<file path="config.mk">
export PLATFORM = ihp-sg13g2
export DESIGN_NAME = id_ex_stage_flat
export DESIGN_NICKNAME = d
export VERILOG_FILES = /design/src/rtl/id_ex_stage_pkg.sv /design/src/rtl/id_ex_stage_if.sv /design/src/rtl/id_ex_stage_load_use_detect.sv /design/src/rtl/id_ex_stage.sv /design/src/flat_wrapper.sv
export SDC_FILE = /design/constraint.sdc
export NUM_CORES = 1
export LEC_CHECK = 0
export ABC_CLOCK_PERIOD_IN_PS = 8100
export BUFFER_PORTS_ARGS = -buffer_cell sg13g2_buf_2
export CORE_MARGIN = 25
export CORE_UTILIZATION = 51
export CTS_CLUSTER_DIAMETER = 200
export DETAILED_ROUTE_END_ITERATION = 10
export GPL_TIMING_DRIVEN = 0
export HOLD_SLACK_MARGIN = 0.05
export PLACE_DENSITY = 0.87
export SYNTH_ARGS = -nofsm -noshare
export SYNTH_HDL_FRONTEND = slang
export SYNTH_HIERARCHICAL = 1
export SYNTH_SLANG_ARGS = --single-unit
</file>
<file path="constraint.sdc">
create_clock -name clk -period 8.1 [get_ports clk]
set_input_delay 0.81 -clock clk [delete_from_list [all_inputs] [get_ports clk]]
set_output_delay 0.81 -clock clk [all_outputs]
set_load 0.005 [all_outputs]
</file>
<file path="src/rtl/id_ex_stage_pkg.sv">
// Shared types and constants for the decode->execute pipeline register.
package id_ex_pkg;

  localparam int XLEN   = 32;
  localparam int CTRL_W = 16;
  localparam int CNT_W  = 16;

  // Field offsets inside the packed decode control bundle
  localparam int CTRL_LOAD_BIT     = 0;
  localparam int CTRL_STORE_BIT    = 1;
  localparam int CTRL_REGW_BIT     = 2;
  localparam int CTRL_BRANCH_BIT   = 3;
  localparam int CTRL_ALUOP_LSB    = 4;
  localparam int CTRL_ALUOP_W      = 4;
  localparam int CTRL_SRCB_IMM_BIT = 8;

  typedef enum logic [1:0] {
    EMPTY  = 2'd0,
    FULL   = 2'd1,
    BUBBLE = 2'd2
  } state_e;

  // Selects writeback data over a register-file read that races the same write
  function automatic logic [XLEN-1:0] bypass_sel(
    input logic            we,
    input logic [4:0]      wrd,
    input logic [XLEN-1:0] wdata,
    input logic [4:0]      idx,
    input logic [XLEN-1:0] val
  );
    return (we && (wrd != 5'd0) && (wrd == idx)) ? wdata : val;
  endfunction

endpackage

</file>
<file path="src/rtl/id_ex_stage_if.sv">
// Pipeline bus carrying one decoded instruction plus its valid/ready handshake.
interface id_ex_if;
  import id_ex_pkg::*;

  logic              valid;
  logic              ready;
  logic [XLEN-1:0]   rd1;
  logic [XLEN-1:0]   rd2;
  logic [4:0]        rs1;
  logic [4:0]        rs2;
  logic [4:0]        rd;
  logic [XLEN-1:0]   imm;
  logic [XLEN-1:0]   pc;
  logic [CTRL_W-1:0] ctrl;

  modport master (output valid, rd1, rd2, rs1, rs2, rd, imm, pc, ctrl, input ready);
  modport slave  (input valid, rd1, rd2, rs1, rs2, rd, imm, pc, ctrl, output ready);

endinterface

</file>
<file path="src/rtl/id_ex_stage_load_use_detect.sv">
// Combinational load-use hazard compare between the held load and the decoding instruction.
module load_use_detect (
  input  logic       i_valid_e,
  input  logic       i_is_load,
  input  logic [4:0] i_rd_e,
  input  logic [4:0] i_rs1_d,
  input  logic [4:0] i_rs2_d,
  input  logic       i_valid_d,
  output logic       o_hazard
);

  logic w_src_match;

  assign w_src_match = (i_rd_e == i_rs1_d) | (i_rd_e == i_rs2_d);
  // x0 is hardwired zero, so a load into it can never create a dependency
  assign o_hazard    = i_valid_e & i_is_load & (i_rd_e != 5'd0) & w_src_match & i_valid_d;

endmodule

</file>
<file path="src/rtl/id_ex_stage.sv">
// Decode->execute pipeline register with handshake, flush and load-use bubble insertion.
// Optional WB_BYPASS_EN: patch RD1/RD2 with same-cycle writeback data on capture and while held.
module id_ex_stage
  import id_ex_pkg::*;
(
  input  logic             clk,
  input  logic             rst,
  id_ex_if.slave           i_dec,
  id_ex_if.master          o_ex,
  input  logic             flush_e,
  input  logic             wb_we,
  input  logic [4:0]       wb_rd,
  input  logic [XLEN-1:0]  wb_data,
  output logic [CNT_W-1:0] bubble_cnt
);

  state_e            r_state_p0, w_state_nxt;
  logic              r_live;
  logic [XLEN-1:0]   r_rd1_p0, r_rd2_p0, r_imm_p0, r_pc_p0;
  logic [4:0]        r_rs1_p0, r_rs2_p0, r_rd_p0;
  logic [CTRL_W-1:0] r_ctrl_p0;
  logic [CNT_W-1:0]  r_bubble_cnt;

  logic              w_valid_e, w_hazard, w_ready_d, w_accept;
  logic              w_capture, w_bubble;
  logic [XLEN-1:0]   w_rd1_cap, w_rd2_cap, w_rd1_hold, w_rd2_hold;

  assign w_valid_e = (r_state_p0 == FULL);

  load_use_detect u_load_use_detect (
    .i_valid_e (w_valid_e),
    .i_is_load (r_ctrl_p0[CTRL_LOAD_BIT]),
    .i_rd_e    (r_rd_p0),
    .i_rs1_d   (i_dec.rs1),
    .i_rs2_d   (i_dec.rs2),
    .i_valid_d (i_dec.valid),
    .o_hazard  (w_hazard)
  );

  // r_live keeps ready_d low until the first edge after reset release
  assign w_ready_d = r_live & ~w_hazard & (~w_valid_e | o_ex.ready);
  assign w_accept  = i_dec.valid & w_ready_d;

`ifdef WB_BYPASS_EN
  assign w_rd1_cap  = bypass_sel(wb_we, wb_rd, wb_data, i_dec.rs1, i_dec.rd1);
  assign w_rd2_cap  = bypass_sel(wb_we, wb_rd, wb_data, i_dec.rs2, i_dec.rd2);
  assign w_rd1_hold = bypass_sel(wb_we, wb_rd, wb_data, r_rs1_p0, r_rd1_p0);
  assign w_rd2_hold = bypass_sel(wb_we, wb_rd, wb_data, r_rs2_p0, r_rd2_p0);
`else
  logic w_unused_wb;
  assign w_unused_wb = ^{wb_we, wb_rd, wb_data};
  assign w_rd1_cap   = i_dec.rd1;
  assign w_rd2_cap   = i_dec.rd2;
  assign w_rd1_hold  = r_rd1_p0;
  assign w_rd2_hold  = r_rd2_p0;
`endif

  always_ff @(posedge clk or posedge rst) begin
    if (rst) begin
      r_state_p0   <= EMPTY;
      r_live       <= 1'b0;
      r_bubble_cnt <= '0;
    end else begin
      r_state_p0 <= w_state_nxt;
      r_live     <= 1'b1;
      if (w_bubble && (r_bubble_cnt != {CNT_W{1'b1}}))
        r_bubble_cnt <= r_bubble_cnt + 1'b1;
    end
  end

  always_comb begin
    w_state_nxt = r_state_p0;
    w_capture   = 1'b0;
    w_bubble    = 1'b0;
    if (flush_e) begin
      w_state_nxt = EMPTY;
    end else begin
      case (r_state_p0)
        EMPTY, BUBBLE: begin
          w_state_nxt = w_accept ? FULL : EMPTY;
          w_capture   = w_accept;
        end
        FULL: begin
          if (o_ex.ready) begin
            if (w_accept) begin
              w_state_nxt = FULL;
              w_capture   = 1'b1;
            end else if (w_hazard) begin
              w_state_nxt = BUBBLE;
              w_bubble    = 1'b1;
            end else begin
              w_state_nxt = EMPTY;
            end
          end
        end
        default: w_state_nxt = EMPTY;
      endcase
    end
  end

  // ---- p0: decode fields captured into the execute-side register ----
  always_ff @(posedge clk or posedge rst) begin
    if (rst) begin
      r_rd1_p0  <= '0;
      r_rd2_p0  <= '0;
      r_imm_p0  <= '0;
      r_pc_p0   <= '0;
      r_rs1_p0  <= '0;
      r_rs2_p0  <= '0;
      r_rd_p0   <= '0;
      r_ctrl_p0 <= '0;
    end else if (w_capture) begin
      r_rd1_p0  <= w_rd1_cap;
      r_rd2_p0  <= w_rd2_cap;
      r_imm_p0  <= i_dec.imm;
      r_pc_p0   <= i_dec.pc;
      r_rs1_p0  <= i_dec.rs1;
      r_rs2_p0  <= i_dec.rs2;
      r_rd_p0   <= i_dec.rd;
      r_ctrl_p0 <= i_dec.ctrl;
    end else begin
      r_rd1_p0  <= w_rd1_hold;
      r_rd2_p0  <= w_rd2_hold;
    end
  end

  assign i_dec.ready = w_ready_d;
  assign o_ex.valid  = w_valid_e;
  assign o_ex.rd1    = r_rd1_p0;
  assign o_ex.rd2    = r_rd2_p0;
  assign o_ex.imm    = r_imm_p0;
  assign o_ex.pc     = r_pc_p0;
  assign o_ex.rs1    = r_rs1_p0;
  assign o_ex.rs2    = r_rs2_p0;
  assign o_ex.rd     = r_rd_p0;
  assign o_ex.ctrl   = w_valid_e ? r_ctrl_p0 : '0;
  assign bubble_cnt  = r_bubble_cnt;

endmodule

</file>
<file path="src/flat_wrapper.sv">
// flat-port wrapper written by rule: the top's interface ports become plain ports
module id_ex_stage_flat import id_ex_pkg::*;
  (clk, rst, flush_e, wb_we, wb_rd, wb_data, bubble_cnt, i_dec_valid, i_dec_rd1, i_dec_rd2, i_dec_rs1, i_dec_rs2, i_dec_rd, i_dec_imm, i_dec_pc, i_dec_ctrl, i_dec_ready, o_ex_valid, o_ex_rd1, o_ex_rd2, o_ex_rs1, o_ex_rs2, o_ex_rd, o_ex_imm, o_ex_pc, o_ex_ctrl, o_ex_ready);
  id_ex_if i_dec_i ();
  id_ex_if o_ex_i ();
  input  logic clk;
  input  logic rst;
  input  logic flush_e;
  input  logic wb_we;
  input  logic [4:0] wb_rd;
  input  logic [XLEN-1:0] wb_data;
  output logic [CNT_W-1:0] bubble_cnt;
  input wire logic [$bits(i_dec_i.valid)-1:0] i_dec_valid;
  input wire logic [$bits(i_dec_i.rd1)-1:0] i_dec_rd1;
  input wire logic [$bits(i_dec_i.rd2)-1:0] i_dec_rd2;
  input wire logic [$bits(i_dec_i.rs1)-1:0] i_dec_rs1;
  input wire logic [$bits(i_dec_i.rs2)-1:0] i_dec_rs2;
  input wire logic [$bits(i_dec_i.rd)-1:0] i_dec_rd;
  input wire logic [$bits(i_dec_i.imm)-1:0] i_dec_imm;
  input wire logic [$bits(i_dec_i.pc)-1:0] i_dec_pc;
  input wire logic [$bits(i_dec_i.ctrl)-1:0] i_dec_ctrl;
  output wire logic [$bits(i_dec_i.ready)-1:0] i_dec_ready;
  output wire logic [$bits(o_ex_i.valid)-1:0] o_ex_valid;
  output wire logic [$bits(o_ex_i.rd1)-1:0] o_ex_rd1;
  output wire logic [$bits(o_ex_i.rd2)-1:0] o_ex_rd2;
  output wire logic [$bits(o_ex_i.rs1)-1:0] o_ex_rs1;
  output wire logic [$bits(o_ex_i.rs2)-1:0] o_ex_rs2;
  output wire logic [$bits(o_ex_i.rd)-1:0] o_ex_rd;
  output wire logic [$bits(o_ex_i.imm)-1:0] o_ex_imm;
  output wire logic [$bits(o_ex_i.pc)-1:0] o_ex_pc;
  output wire logic [$bits(o_ex_i.ctrl)-1:0] o_ex_ctrl;
  input wire logic [$bits(o_ex_i.ready)-1:0] o_ex_ready;
  assign i_dec_i.valid = i_dec_valid;
  assign i_dec_i.rd1 = i_dec_rd1;
  assign i_dec_i.rd2 = i_dec_rd2;
  assign i_dec_i.rs1 = i_dec_rs1;
  assign i_dec_i.rs2 = i_dec_rs2;
  assign i_dec_i.rd = i_dec_rd;
  assign i_dec_i.imm = i_dec_imm;
  assign i_dec_i.pc = i_dec_pc;
  assign i_dec_i.ctrl = i_dec_ctrl;
  assign i_dec_ready = i_dec_i.ready;
  assign o_ex_valid = o_ex_i.valid;
  assign o_ex_rd1 = o_ex_i.rd1;
  assign o_ex_rd2 = o_ex_i.rd2;
  assign o_ex_rs1 = o_ex_i.rs1;
  assign o_ex_rs2 = o_ex_i.rs2;
  assign o_ex_rd = o_ex_i.rd;
  assign o_ex_imm = o_ex_i.imm;
  assign o_ex_pc = o_ex_i.pc;
  assign o_ex_ctrl = o_ex_i.ctrl;
  assign o_ex_i.ready = o_ex_ready;
  id_ex_stage u_core (.clk(clk), .rst(rst), .i_dec(i_dec_i), .o_ex(o_ex_i), .flush_e(flush_e), .wb_we(wb_we), .wb_rd(wb_rd), .wb_data(wb_data), .bubble_cnt(bubble_cnt));
endmodule
</file>
Word-level counts from Yosys, hierarchy flattened
Index checks and enable logic that the tools add are counted.

operators by class
  $add $sub $neg = 1
  eq/ne operators = 6
  muxes and demuxes = 16
  bitwise logic cells = 11
  reduce and logical (&&, ||, !) cells = 4

operators with widths
  operator                                        count
  adder 16 x 1 -> 16 bit (second input constant)  1
  two-way mux 16 bit                              1
  != test 16 bit (second input constant)          1
  == test 5 bit                                   2
  two-way mux 1 bit                               9
  two-way mux 2 bit                               4
  AND 1 bit                                       7
  nonzero test 5 bit                              1
  case mux 2 bit (2 select lines)                 1
  != test 3 bit (second input constant)           1
  == test 2 x 1 -> 1 bit (second input constant)  1
  == test 2 bit (second input constant)           1
  logical NOT 2 bit                               1
  NOT 1 bit                                       2
  bitwise OR 1 bit                                2
  case mux 1 bit (2 select lines)                 1
  OR reduction 2 bit                              1
  logical AND 1 bit                               1

storage, ports and cells
  register bits = 178
  input port bits = 202
  output and inout port bits = 177
  logic and storage cells = 49

Depth between registers and ports, before layout
Gate-level depths: netlist (run 1).

  depth in word-level cells = 14
  gate-level depth with buffers = 12
  mapped depth without buffers = 8

Cells and area by module
Netlist (run 1), hierarchy kept.

modules (own cells, without submodules)
  module           instances  cells an instance  area each (µm²)  sequential area each (µm²)
  id_ex_stage      1          453                12909.5          8720.0
  load_use_detect  1          18                 235.9            0.0

Worst setup path before layout (run 1)
Ideal clock, no wire load.

  path kind = in2out
  from = input i_dec_rs1[0]
  to = output i_dec_ready
  arrival time = 1.283 ns
  data required time = 7.290 ns
  slack = 6.007 ns
  cell stages on the path = 6
  path buffers = 0
  cell sequence = xor2_1 -> nor3_2 -> nand3_1 -> a21oi_1 -> nand2b_1 -> a21oi_1

between the ends
  longest elaborated chain between the ends = 7

RTL lines
  item                    line                               RTL
  start: declaration      flat_wrapper.sv:16                 input wire logic [$bits(i_dec_i.rs1)-1:0] i_dec_rs1;
  == test 5 bit           id_ex_stage_load_use_detect.sv:14  assign w_src_match = (i_rd_e == i_rs1_d) | (i_rd_e == i_rs2_d);
  bitwise OR 1 bit        id_ex_stage_load_use_detect.sv:14
  AND 1 bit (2 in a row)  id_ex_stage_load_use_detect.sv:16  assign o_hazard = i_valid_e & i_is_load & (i_rd_e != 5'd0) & w_src_match & i_valid_d;
  via u_core.w_hazard     id_ex_stage.sv:24                  logic w_valid_e, w_hazard, w_ready_d, w_accept;
  NOT 1 bit               id_ex_stage.sv:41                  assign w_ready_d = r_live & ~w_hazard & (~w_valid_e | o_ex.ready);
  AND 1 bit (2 in a row)  id_ex_stage.sv:41
  end: declaration        flat_wrapper.sv:22                 output wire logic [$bits(i_dec_i.ready)-1:0] i_dec_ready;

The timed path passes the listed nets, and every way through them passes these cells.

Worst setup path after layout (run 1)
  from = input i_dec_rs2[1]
  to = register u_core.r_imm_p0[2] (netlist: u_core/o_ex.imm[2])

between the ends
  longest elaborated chain between the ends = 12

RTL lines
  item                               line                               RTL
  start: declaration                 flat_wrapper.sv:17                 input wire logic [$bits(i_dec_i.rs2)-1:0] i_dec_rs2;
  == test 5 bit *                    id_ex_stage_load_use_detect.sv:14
  bitwise OR 1 bit *                 id_ex_stage_load_use_detect.sv:14
  AND 1 bit * (2 in a row)           id_ex_stage_load_use_detect.sv:16
  via u_core.w_hazard                id_ex_stage.sv:24
  NOT 1 bit *                        id_ex_stage.sv:41
  AND 1 bit * (2 in a row)           id_ex_stage.sv:41
  AND 1 bit *                        id_ex_stage.sv:42                  assign w_accept = i_dec.valid & w_ready_d;
  two-way mux 1 bit                  id_ex_stage.sv:85                  if (w_accept) begin
  two-way mux 1 bit                  id_ex_stage.sv:84                  if (o_ex.ready) begin
  case mux 1 bit (2 select lines) *  id_ex_stage.sv:78                  case (r_state_p0)
  two-way mux 1 bit *                id_ex_stage.sv:75                  if (flush_e) begin
  end signal: assignment             id_ex_stage.sv:115                 r_imm_p0 <= i_dec.imm;
  end: declaration                   id_ex_stage.sv:19                  logic [XLEN-1:0] r_rd1_p0, r_rd2_p0, r_imm_p0, r_pc_p0;

The timed path passes the listed nets; every way through them passes the cells marked *.
A chain may end at the register's enable or synchronous reset.

==> run_results.csv, run 1 <==
group,metric,value,unit
power_and_ir_drop,cellPowerDensity,145,nW/um^2
route,viasPerCell,5.81,
worst_setup_path,cp_max_fo,8,
cells_and_area,final_common_cell,"buf_2",
worst_setup_path,worstSetupPathType,"in -> reg",
worst_setup_path,worstRegToRegCells,16,
global_route,track_usage,0.106,
cells_and_area,area_delta_synth_final,38.2,%
floorplan,io-pin-count,379,
logic_synthesis,netlist_area,13100,um^2
route,drtIter0Drc,272,
timing,finalHoldViolCount,0,
logic_synthesis,yosysSeqAreaShare,0.663,
timing,max_clock_freq,405,MHz
cells_and_area,fin_nets,1114,
cells_and_area,multi_input_area,3940,um^2
route,dr.pass1.iters,4,
clock_tree,clockBufferDepth,3,
floorplan,rows,42,
clock_tree,h-tree-depth,5,
placed_design,place_congestion,0.644,
cells_and_area,fillers,1003,
timing,timing.final.crit_share,0.305,
timing,setup_violations,0,
min_path,hold_end,"u_core/bubble_cnt[7]",
floorplan,coreArea,25400,um^2
logic_synthesis,synth_comb_area_leader,"multiplexers",
floorplan,die_h,211,um
worst_setup_path,worstSetupStartpointType,"input port",
timing,final_max_slew_viol_count,0,
route,ant_nets,0,
logic_synthesis,syn-num-nets,673,
logic_synthesis,synthDistinctLibCells,27,
clock_tree,postCtsHoldBufs,0,
clock_tree,post-cts-setup-buffer-count,0,
logic_synthesis,syn_inst,471,
worst_setup_path,timing.rr.end,"u_core/o_ex.imm[2]",
timing,slew_headroom,0.833,
global_route,grt_pass1_wl,51.3,mm
cells_and_area,insertedDiodeCount,0,
route,wirelength,36.0,mm
global_route,grt_overflow_total,0,
worst_setup_path,r2r_setup_slack,5670,ps
min_path,min-delay-start,"u_core/bubble_cnt[7]",
timing,whs,293,ps
floorplan,die_w,211,um
cells_and_area,seqCellArea,8720,um^2
timing,final.min_clock_period,2470,ps
logic_synthesis,muxShareOfSynthArea,0.224,
logic_synthesis,synth.top_cell.area_share,0.663,
cells_and_area,drive_gt1_frac,0.449,
placed_design,port_buffers,340,
global_route,grt_start_max_net_pins,17,
route,routedWlPerCell,39.0,um
logic_synthesis,synth_xor_area_frac,0.0177,
flow_run,drv_cap,0,
clock_tree,cts_sinks,178,
logic_synthesis,synth_simple_gate_area_frac,0.0489,
logic_synthesis,ys_warn_count,5,
worst_setup_path,end_kind,"flip-flop",
worst_setup_path,cp.arrival,2720,ps
timing,rsz0062_at_grt,"no",
timing,fanout_violations,1,
route,drc,0,
logic_synthesis,synthTopCellsByArea,"dfrbpq_1, mux2_1, buf_8",
clock_tree,worst_skew_pair.late_latency,370,ps
clock_tree,cts_buffers,49,
timing,fin_worst_skew,7.67,ps
clock_tree,cts_root_buf,"buf_8",
logic_synthesis,synth_top_cell_by_area,"dfrbpq_1",
run_status,status,"complete, but fails checks",
cells_and_area,final_util,0.716,
timing,worstMarginPinSlew,420,ps
power_and_ir_drop,static-leakage-power,628,nW
clock_tree,cts.clk_slew.worst_paths,30,ps
floorplan,die-area,44300,um^2
logic_synthesis,avgSynthCellArea,27.9,um^2
logic_synthesis,ys_seq_elements,178,
global_route,antenna_found_initial,0,
timing,tns,0,ps
worst_setup_path,required,8350,ps
placed_design,hpwl,28.0,mm
worst_setup_path,r2r_start,"u_core/r_state_p0[1]",
floorplan,initial_core_util,0.518,
global_route,grt_pass1_vias,5875,
clock_tree,cts.repair.resized,0,
route,dr_total_vias,5365,
clock_tree,cts_tree,"built",
run_status,violations,"max-fanout violations",
power_and_ir_drop,ir_drop,1250,uV
floorplan,tap_cells,0,
min_path,hold_path_class,"reg -> reg",
min_path,min_path_cells,1,
cells_and_area,most-common-layout-cells,"buf_2, dfrbpq_1, mux2_1, buf_1, buf_8",
logic_synthesis,synth_compound_area_frac,0.00994,
==> sequential cells by signal (all words and copies together) (netlist names), 16 cells and up <==
signal	cells
u_core/o_ex.imm	32
u_core/o_ex.pc	32
u_core/o_ex.rd1	32
u_core/o_ex.rd2	32
u_core/bubble_cnt	16
u_core/r_ctrl_p0	16
==> worst max path at each step <==
stage / depth (start not counted) / end / slack, ps / from
finish: 14 / u_core/o_ex.imm[2] / 5630 / i_dec_rs2[1]
global route: 16 / u_core/o_ex.pc[23] / 5460 / u_core/r_state_p0[1]
CTS: 14 / u_core/o_ex.pc[23] / 5610 / i_dec_rs2[1]
detailed placement: 14 / u_core/o_ex.pc[26] / 5220 / i_dec_rs2[1]
global placement: 2 / u_core/o_ex.rd[1] / 3000 / rst
floorplan: 1 / u_core/bubble_cnt[0] / 4060 / rst
==> final cells by class <==
class / count / area share
Sequential cell: 178 / 0.480
Multi-Input combinational cell: 258 / 0.217
Timing Repair Buffer: 390 / 0.190
Clock buffer: 49 / 0.0828
Buffer: 23 / 0.0227
Clock inverter: 14 / 0.00419
Inverter: 11 / 0.00339
Tie cell: 1 / 0.000399
==> stage by stage <==
stage | total power [W] | setup slack, ps | cell area (um^2) | cells
after floorplan | 0.00157 | 4060 | 13100 | 471
after global placement | 0.00175 | 3000 | 16200 | 811
after detailed placement | 0.00176 | 5220 | 16600 | 861
after CTS | 0.00264 | 5610 | 18200 | 924
after global routing | 0.00271 | 5460 | 18200 | 924
final | 0.00263 | 5630 | 18200 | 924
==> report_power, final <==
part / switching (W) / total, W / internal, W
clock network: 0.000282 / 0.000873 / 0.000591
logic: 0.000128 / 0.000315 / 0.000188
registers: 0.0000612 / 0.00144 / 0.00138
==> routing by layer <==
layer	track usage	wire length, um	up-vias
Metal5	0	0	-
Metal2	0.250	18300	2614
Metal4	0.000491	263	0
Metal3	0.180	17500	49
Metal1	-	-	2702
==> critical path: stages <==
cell and delay [ps]:
buf_2 60, xor2_1 120, nor3_2 60, nand3_1 40, a21oi_1 90, nand2b_1 100
a21oi_1 90, and2_1 110, buf_4 130, buf_8 100, buf_1 340, buf_8 180
buf_1 250, mux2_1 230
==> kinds of logic (layout without fill, tap and decap cells) <==
| group | count (synthesis) | count (layout) |
|---|---|---|
| flip-flops | 178 | 178 |
| multiplexers | 162 | 162 |
| AND/OR/NAND/NOR | 66 | 66 |
| buffers and inverters | 34 | 487 |
| XOR/XNOR | 16 | 16 |
| AO/OA/AOI/OAI | 14 | 14 |
| other | 1 | 1 |
==> cells in the mapped netlist, drive strengths merged <==
library cell and number:
a21oi 10, nor2b 1, nand3 8, nor2 9
and2 20, nand4 5, nor4 5, or2 3
nand2 4, xnor2 8, nand2b 4, tiehi 1
nor3 5, mux2 162, dfrbpq 178, buf 23
xor2 8, inv 11, a21o 1, nand3b 2
o21ai 3
Note: power is estimated with default switching activity, not from simulation.
==> run 2: changes to the inputs <==
Settings changed: ABC_CLOCK_PERIOD_IN_PS 8100 to 2100, CORE_UTILIZATION 51 to 43, PLACE_DENSITY 0.87 to 0.78.
Clock period 8.1 ns to 2.1 ns, I/O delays scaled along.
==> run 2 against run 1 <==
  * The flow still finishes with violations (max-fanout violations)
  * Global-route usage about the same
  * Sequential power increased to 3.9 times the previous value
  * Design area increased by 14%
  * Clock skew increased by 16 ps
==> run_results.csv, run 2 (synthesis gave the netlist of run 1 again) <==
group,metric,value,unit
clock_tree,cts.clk_slew.worst_paths,30,ps
route,ant_nets,0,
floorplan,die_h,225,um
cells_and_area,area_delta_synth_final,58.2,%
global_route,grt_overflow_total,0,
run_status,status,"complete, but fails checks",
placed_design,port_buffers,340,
route,routedWlPerCell,37.6,um
global_route,grt_start_max_net_pins,17,
timing,tns,0,ps
worst_setup_path,worstSetupStartpointType,"flip-flop",
clock_tree,clockBufferDepth,3,
floorplan,die-area,50600,um^2
cells_and_area,drive_gt1_frac,0.395,
clock_tree,h-tree-depth,5,
floorplan,coreArea,29600,um^2
timing,final.min_clock_period,1930,ps
worst_setup_path,r2r_setup_slack,170,ps
power_and_ir_drop,cellPowerDensity,498,nW/um^2
timing,worstMarginPinSlew,347,ps
floorplan,io-pin-count,379,
power_and_ir_drop,combinationalPowerShare,0.136,
global_route,grt_pass1_wl,58.3,mm
timing,fin_worst_skew,24.1,ps
worst_setup_path,worstSetupPathType,"reg -> reg",
timing,finalHoldViolCount,0,
floorplan,initial_core_util,0.444,
clock_tree,worst_skew_pair.late_latency,390,ps
worst_setup_path,end_kind,"flip-flop",
placed_design,place_congestion,0.624,
route,dr_total_vias,6152,
timing,fanout_violations,1,
clock_tree,cts_tree,"built",
power_and_ir_drop,p_clk_frac,0.328,
route,dr.pass1.iters,4,
global_route,antenna_found_initial,0,
clock_tree,cts_buffers,49,
floorplan,tap_cells,0,
power_and_ir_drop,ir_drop,4890,uV
min_path,hold_path_class,"in -> reg",
route,drtIter0Drc,375,
cells_and_area,fin_nets,1273,
clock_tree,cts_root_buf,"buf_8",
timing,max_clock_freq,517,MHz
power_and_ir_drop,static-leakage-power,784,nW
timing,setup_violations,0,
timing,rsz0062_at_grt,"no",
cells_and_area,final_util,0.702,
route,drc,0,
floorplan,rows,45,
worst_setup_path,cp.arrival,2190,ps
cells_and_area,most-common-layout-cells,"buf_2, dfrbpq_1, mux2_1, dlygate4sd3_1, buf_8",
worst_setup_path,r2r_start,"u_core/r_state_p0[1]",
power_and_ir_drop,intPower,0.00849,W
floorplan,die_w,225,um
cells_and_area,instances_no_fill,1083,
cells_and_area,final_common_cell,"buf_2",
placed_design,dp_cells,862,
clock_tree,cts_sinks,178,
power_and_ir_drop,sw_frac_of_total,0.181,
min_path,min-delay-start,"flush_e",
power_and_ir_drop,p_seq_frac,0.536,
route,viasPerCell,5.68,
timing,final_max_slew_viol_count,0,
cells_and_area,insertedDiodeCount,0,
worst_setup_path,required,2360,ps
placed_design,hpwl,27.7,mm
run_status,violations,"max-fanout violations",
flow_run,drv_cap,0,
timing,slew_headroom,0.862,
global_route,grt_pass1_vias,6708,
worst_setup_path,cp-startpoint,"u_core/r_state_p0[1]",
timing,timing.final.crit_share,0.920,
clock_tree,post-cts-setup-buffer-count,0,
global_route,track_usage,0.106,
power_and_ir_drop,p_switching,0.00187,W
worst_setup_path,cp_max_fo,8,
route,wirelength,40.8,mm
[run 2: changes by cell type in the layout (fill, tap and decap cells not counted), sizes merged]
cell / change
dlygate4sd3: +159
[run 2: worst max-delay path: stages (launching register included)]
cell      delay (ps)
dfrbpq_1         180
nand2b_2         140
inv_2             40
buf_2            110
buf_2            120
nand4_1          130
a21oi_2          100
nand2b_1          90
a21oi_1           40
and2_1            90
buf_4            110
buf_8             90
buf_4            140
buf_8            100
buf_2            140
mux2_1           190
[run 2: area by class of cell]
class                           instances  area, um^2
Fill cell                            1182        8840
Sequential cell                       178        8720
Timing Repair Buffer                  549        6070
Multi-Input combinational cell        258        3950
Clock buffer                           49        1500
Buffer                                 23         414
Clock inverter                         14        76.2
Inverter                               11        63.5
Tie cell                                1        7.26
[run 2: routing by layer]
layer	share of wire	global-route usage	routed length, um	up-vias
Metal3	0.44	0.165	18000	125
Metal1	-	-	-	3005
Metal2	0.54	0.265	21900	3016
Metal5	0.00064	0	26	-
Metal4	0.021	0.00317	840	6
[run 2: path summary, 6_finish.rpt]
kind | end | cells after the start
setup / recovery | u_core/o_ex.imm[15] | 15
hold / removal | u_core/r_state_p0[0] | 3
setup reg to reg | u_core/o_ex.imm[15] | 15
hold reg to reg | u_core/bubble_cnt[7] | 1
max in group asynchronous | u_core/o_ex.rd2[26] | 7
min in group asynchronous | u_core/o_ex.rd2[2] | 4
[run 2: what timing repair did]
action                                  in CTS  in global routing
endpoints found under the setup margin      80                 68
pin swaps                                    0                  1
hold endpoints to repair                   159                  0
gates resized for setup                      8                  5
hold buffers                               159                  0
[run 2: power groups by stage]
| stage | logic (W) | clock network, W | registers [W] |
|---|---|---|---|
| floorplan | 0.000461 | 0 | 0.00556 |
| global placement | 0.00115 | 0 | 0.00558 |
| detailed placement | 0.00119 | 0 | 0.00556 |
| CTS | 0.00138 | 0.00341 | 0.00554 |
| global route | 0.00151 | 0.00359 | 0.00561 |
| finish | 0.00141 | 0.00340 | 0.00556 |
[run 2: stage by stage]
step,hold slack (ps),setup WS [ps],power [W],cell area (um^2)
after global routing,72.4,11.1,0.0107,20800
after global placement,288,-515,0.00673,16200
after CTS,51.7,3.94,0.0103,20800
final,72.7,168,0.0104,20800
after floorplan,274,144,0.00602,13100
after detailed placement,289,-368,0.00676,16600
==> run 3: changes to the inputs <==
Settings changed: ABC_CLOCK_PERIOD_IN_PS 2100 to 1800, CORE_ASPECT_RATIO set to 1.2, CORE_UTILIZATION 43 to 48, PLACE_DENSITY 0.78 to 0.83.
Clock period 2.1 ns to 1.8 ns, I/O delays scaled along.
==> run 3 against run 2 <==
  * Critical endpoint unchanged
  * Register-to-register slack got worse by 80 ps
  * Setup slack got worse by 83 ps
  * Sequential cell count did not move
  * The flow still finishes with violations (max-fanout violations)
  * Worst hold slack improved by 49 ps
  * Non-clock buffer count rose by 13
==> run_results.csv, run 3 (synthesis gave the netlist of run 1 again) <==
group,metric,value,unit
run_status,status,"complete, but fails checks",
run_status,violations,"max-fanout violations",
min_path,hold_path_class,"in -> reg",
power_and_ir_drop,p_clk_frac,0.329,
worst_setup_path,max_stage_delay,370,ps
worst_setup_path,worstSetupStartpointType,"input port",
clock_tree,cts.clk_slew.worst_paths,30,ps
floorplan,coreArea,26700,um^2
flow_run,drv_cap,0,
power_and_ir_drop,p_switching,0.00229,W
clock_tree,h-tree-depth,5,
timing,rsz0062_at_grt,"no",
worst_setup_path,cp-startpoint,"i_dec_rs1[4]",
timing,tns,0,ps
global_route,track_usage,0.119,
timing,finalHoldViolCount,0,
power_and_ir_drop,sw_frac_of_total,0.188,
timing,final_max_slew_viol_count,0,
global_route,grt_start_max_net_pins,17,
timing,worstMarginPinSlew,304,ps
worst_setup_path,cp_max_fo,8,
timing,max_clock_freq,583,MHz
placed_design,dpl_worst_slack,-730,ps
worst_setup_path,required,2040,ps
power_and_ir_drop,cellPowerDensity,580,nW/um^2
timing,fin_worst_skew,17.7,ps
cells_and_area,final_util,0.789,
route,wirelength,42.7,mm
floorplan,die_w,201,um
cells_and_area,instances_no_fill,1096,
clock_tree,clockBufferDepth,3,
route,dr.pass1.iters,4,
route,routedWlPerCell,39.0,um
cells_and_area,fillers,834,
route,drc,0,
route,viasPerCell,5.86,
floorplan,die_h,231,um
cells_and_area,final_common_cell,"buf_2",
floorplan,tap_cells,0,
floorplan,rows,47,
route,dr_total_vias,6418,
timing,timing.final.crit_share,0.953,
global_route,antenna_found_initial,0,
worst_setup_path,end_kind,"flip-flop",
power_and_ir_drop,intPower,0.00992,W
cells_and_area,most-common-layout-cells,"buf_2, dfrbpq_1, mux2_1, dlygate4sd3_1, buf_1",
placed_design,dp_cells,862,
floorplan,die-area,46500,um^2
route,ant_nets,0,
worst_setup_path,cpMaxStageDelayCell,"dlygate4sd3_1",
power_and_ir_drop,p_seq_frac,0.533,
floorplan,initial_core_util,0.492,
worst_setup_path,worstSetupPathType,"in -> reg",
power_and_ir_drop,combinationalPowerShare,0.138,
route,drtIter0Drc,544,
cells_and_area,fin_nets,1286,
power_and_ir_drop,static-leakage-power,611,nW
cells_and_area,insertedDiodeCount,0,
clock_tree,cts_tree,"built",
clock_tree,worst_skew_pair.late_latency,370,ps
placed_design,place_congestion,0.592,
clock_tree,cts_buffers,49,
timing,slew_headroom,0.879,
floorplan,io-pin-count,379,
clock_tree,cts_root_buf,"buf_8",
power_and_ir_drop,ir_drop,14400,uV
timing,fanout_violations,1,
timing,setup_violations,0,
worst_setup_path,critPathMostFrequentCell,"buf_8",
timing,setup_ws,84.6,ps
worst_setup_path,r2r_start,"u_core/o_ex.rd[1]",
global_route,grt_pass1_vias,6686,
min_path,min-delay-start,"o_ex_ready",
placed_design,hpwl,27.1,mm
power_and_ir_drop,p_total,0.0122,W
global_route,grt_pass1_wl,60.1,mm
placed_design,port_buffers,340,
global_route,grt_overflow_total,0,
worst_setup_path,cp.arrival,1960,ps
worst_setup_path,cp_cell_sequence,"dlygate4sd3_1 -> buf_2 -> xor2_1 -> nor3_2 -> nand3_1 -> a21oi_2 -> nand2b_1 -> a21oi_2 -> and2_1 -> buf_8 -> buf_8 -> buf_8 -> buf_1 -> mux2_1",
cells_and_area,area_delta_synth_final,60.2,%
timing,final.min_clock_period,1720,ps
clock_tree,cts_sinks,178,
cells_and_area,drive_gt1_frac,0.395,
## run 3: changes by cell type in the layout (fill, tap and decap cells not counted), sizes merged
cell,delta
buf,+11
dlygate4sd3,+2
## run 3: what timing repair did
item,in CTS,in global routing
setup endpoints to repair,157,138
pin swaps,1,4
setup buffers,0,12
resized for setup,24,8
hold buffers,161,0
hold endpoints to repair,160,0
## run 3: power by group through the flow
| stage | clock network [W] | registers [W] | logic (W) |
|---|---|---|---|
| after detailed placement | 0 | 0.00649 | 0.00139 |
| after global routing | 0.00420 | 0.00656 | 0.00179 |
| after floorplan | 0 | 0.00647 | 0.000538 |
| after CTS | 0.00397 | 0.00647 | 0.00162 |
| final | 0.00401 | 0.00651 | 0.00169 |
| after global placement | 0 | 0.00648 | 0.00134 |
## run 3: per-layer routing
| metal | part of all wire | vias up | track usage | routed length [um] |
|---|---|---|---|---|
| Metal1 | - | 3043 | - | - |
| Metal2 | 0.53 | 3184 | 0.302 | 22800 |
| Metal3 | 0.44 | 189 | 0.181 | 18700 |
| Metal4 | 0.030 | 2 | 0.00326 | 1260 |
| Metal5 | 0.00016 | - | 0 | 7 |
## run 3: worst max-delay path: cells and delay by family
kind                   cells  cell delay (ps)
buffers and inverters      6              900
multiplexers               1              190
AND/OR/NAND/NOR            4              420
AO/OA/AOI/OAI              2              150
XOR/XNOR                   1              120
## run 3: through the flow
step	area [um^2]	hold WS, ps
6_report	21100	122
2_1_floorplan	13200	274
4_1_cts	20900	120
3_3_place_gp	16200	281
3_5_place_dp	16600	292
5_1_grt	21100	86.2
## run 3: final cells by class
class                           instances  area, um^2  area share
Tie cell                                1        7.26    0.000345
Buffer                                 23         437      0.0208
Inverter                               11        67.1     0.00319
Timing Repair Buffer                  562        6280       0.298
Multi-Input combinational cell        258        3960       0.188
Clock buffer                           49        1500      0.0714
Clock inverter                         14        76.2     0.00362
Sequential cell                       178        8720       0.414
## run 3: path summary, 6_finish.rpt
kind | to | slack, ps | cells after the start
worst max-delay path | u_core/o_ex.imm[15] | 80 | 14
worst min-delay path | u_core/r_state_p0[1] | 120 | 4
worst max register to register | u_core/o_ex.imm[15] | 90 | 12
worst min register to register | u_core/bubble_cnt[7] | 300 | 1
max in group asynchronous | u_core/bubble_cnt[15] | 620 | 7
min in group asynchronous | u_core/r_ctrl_p0[3] | 320 | 4
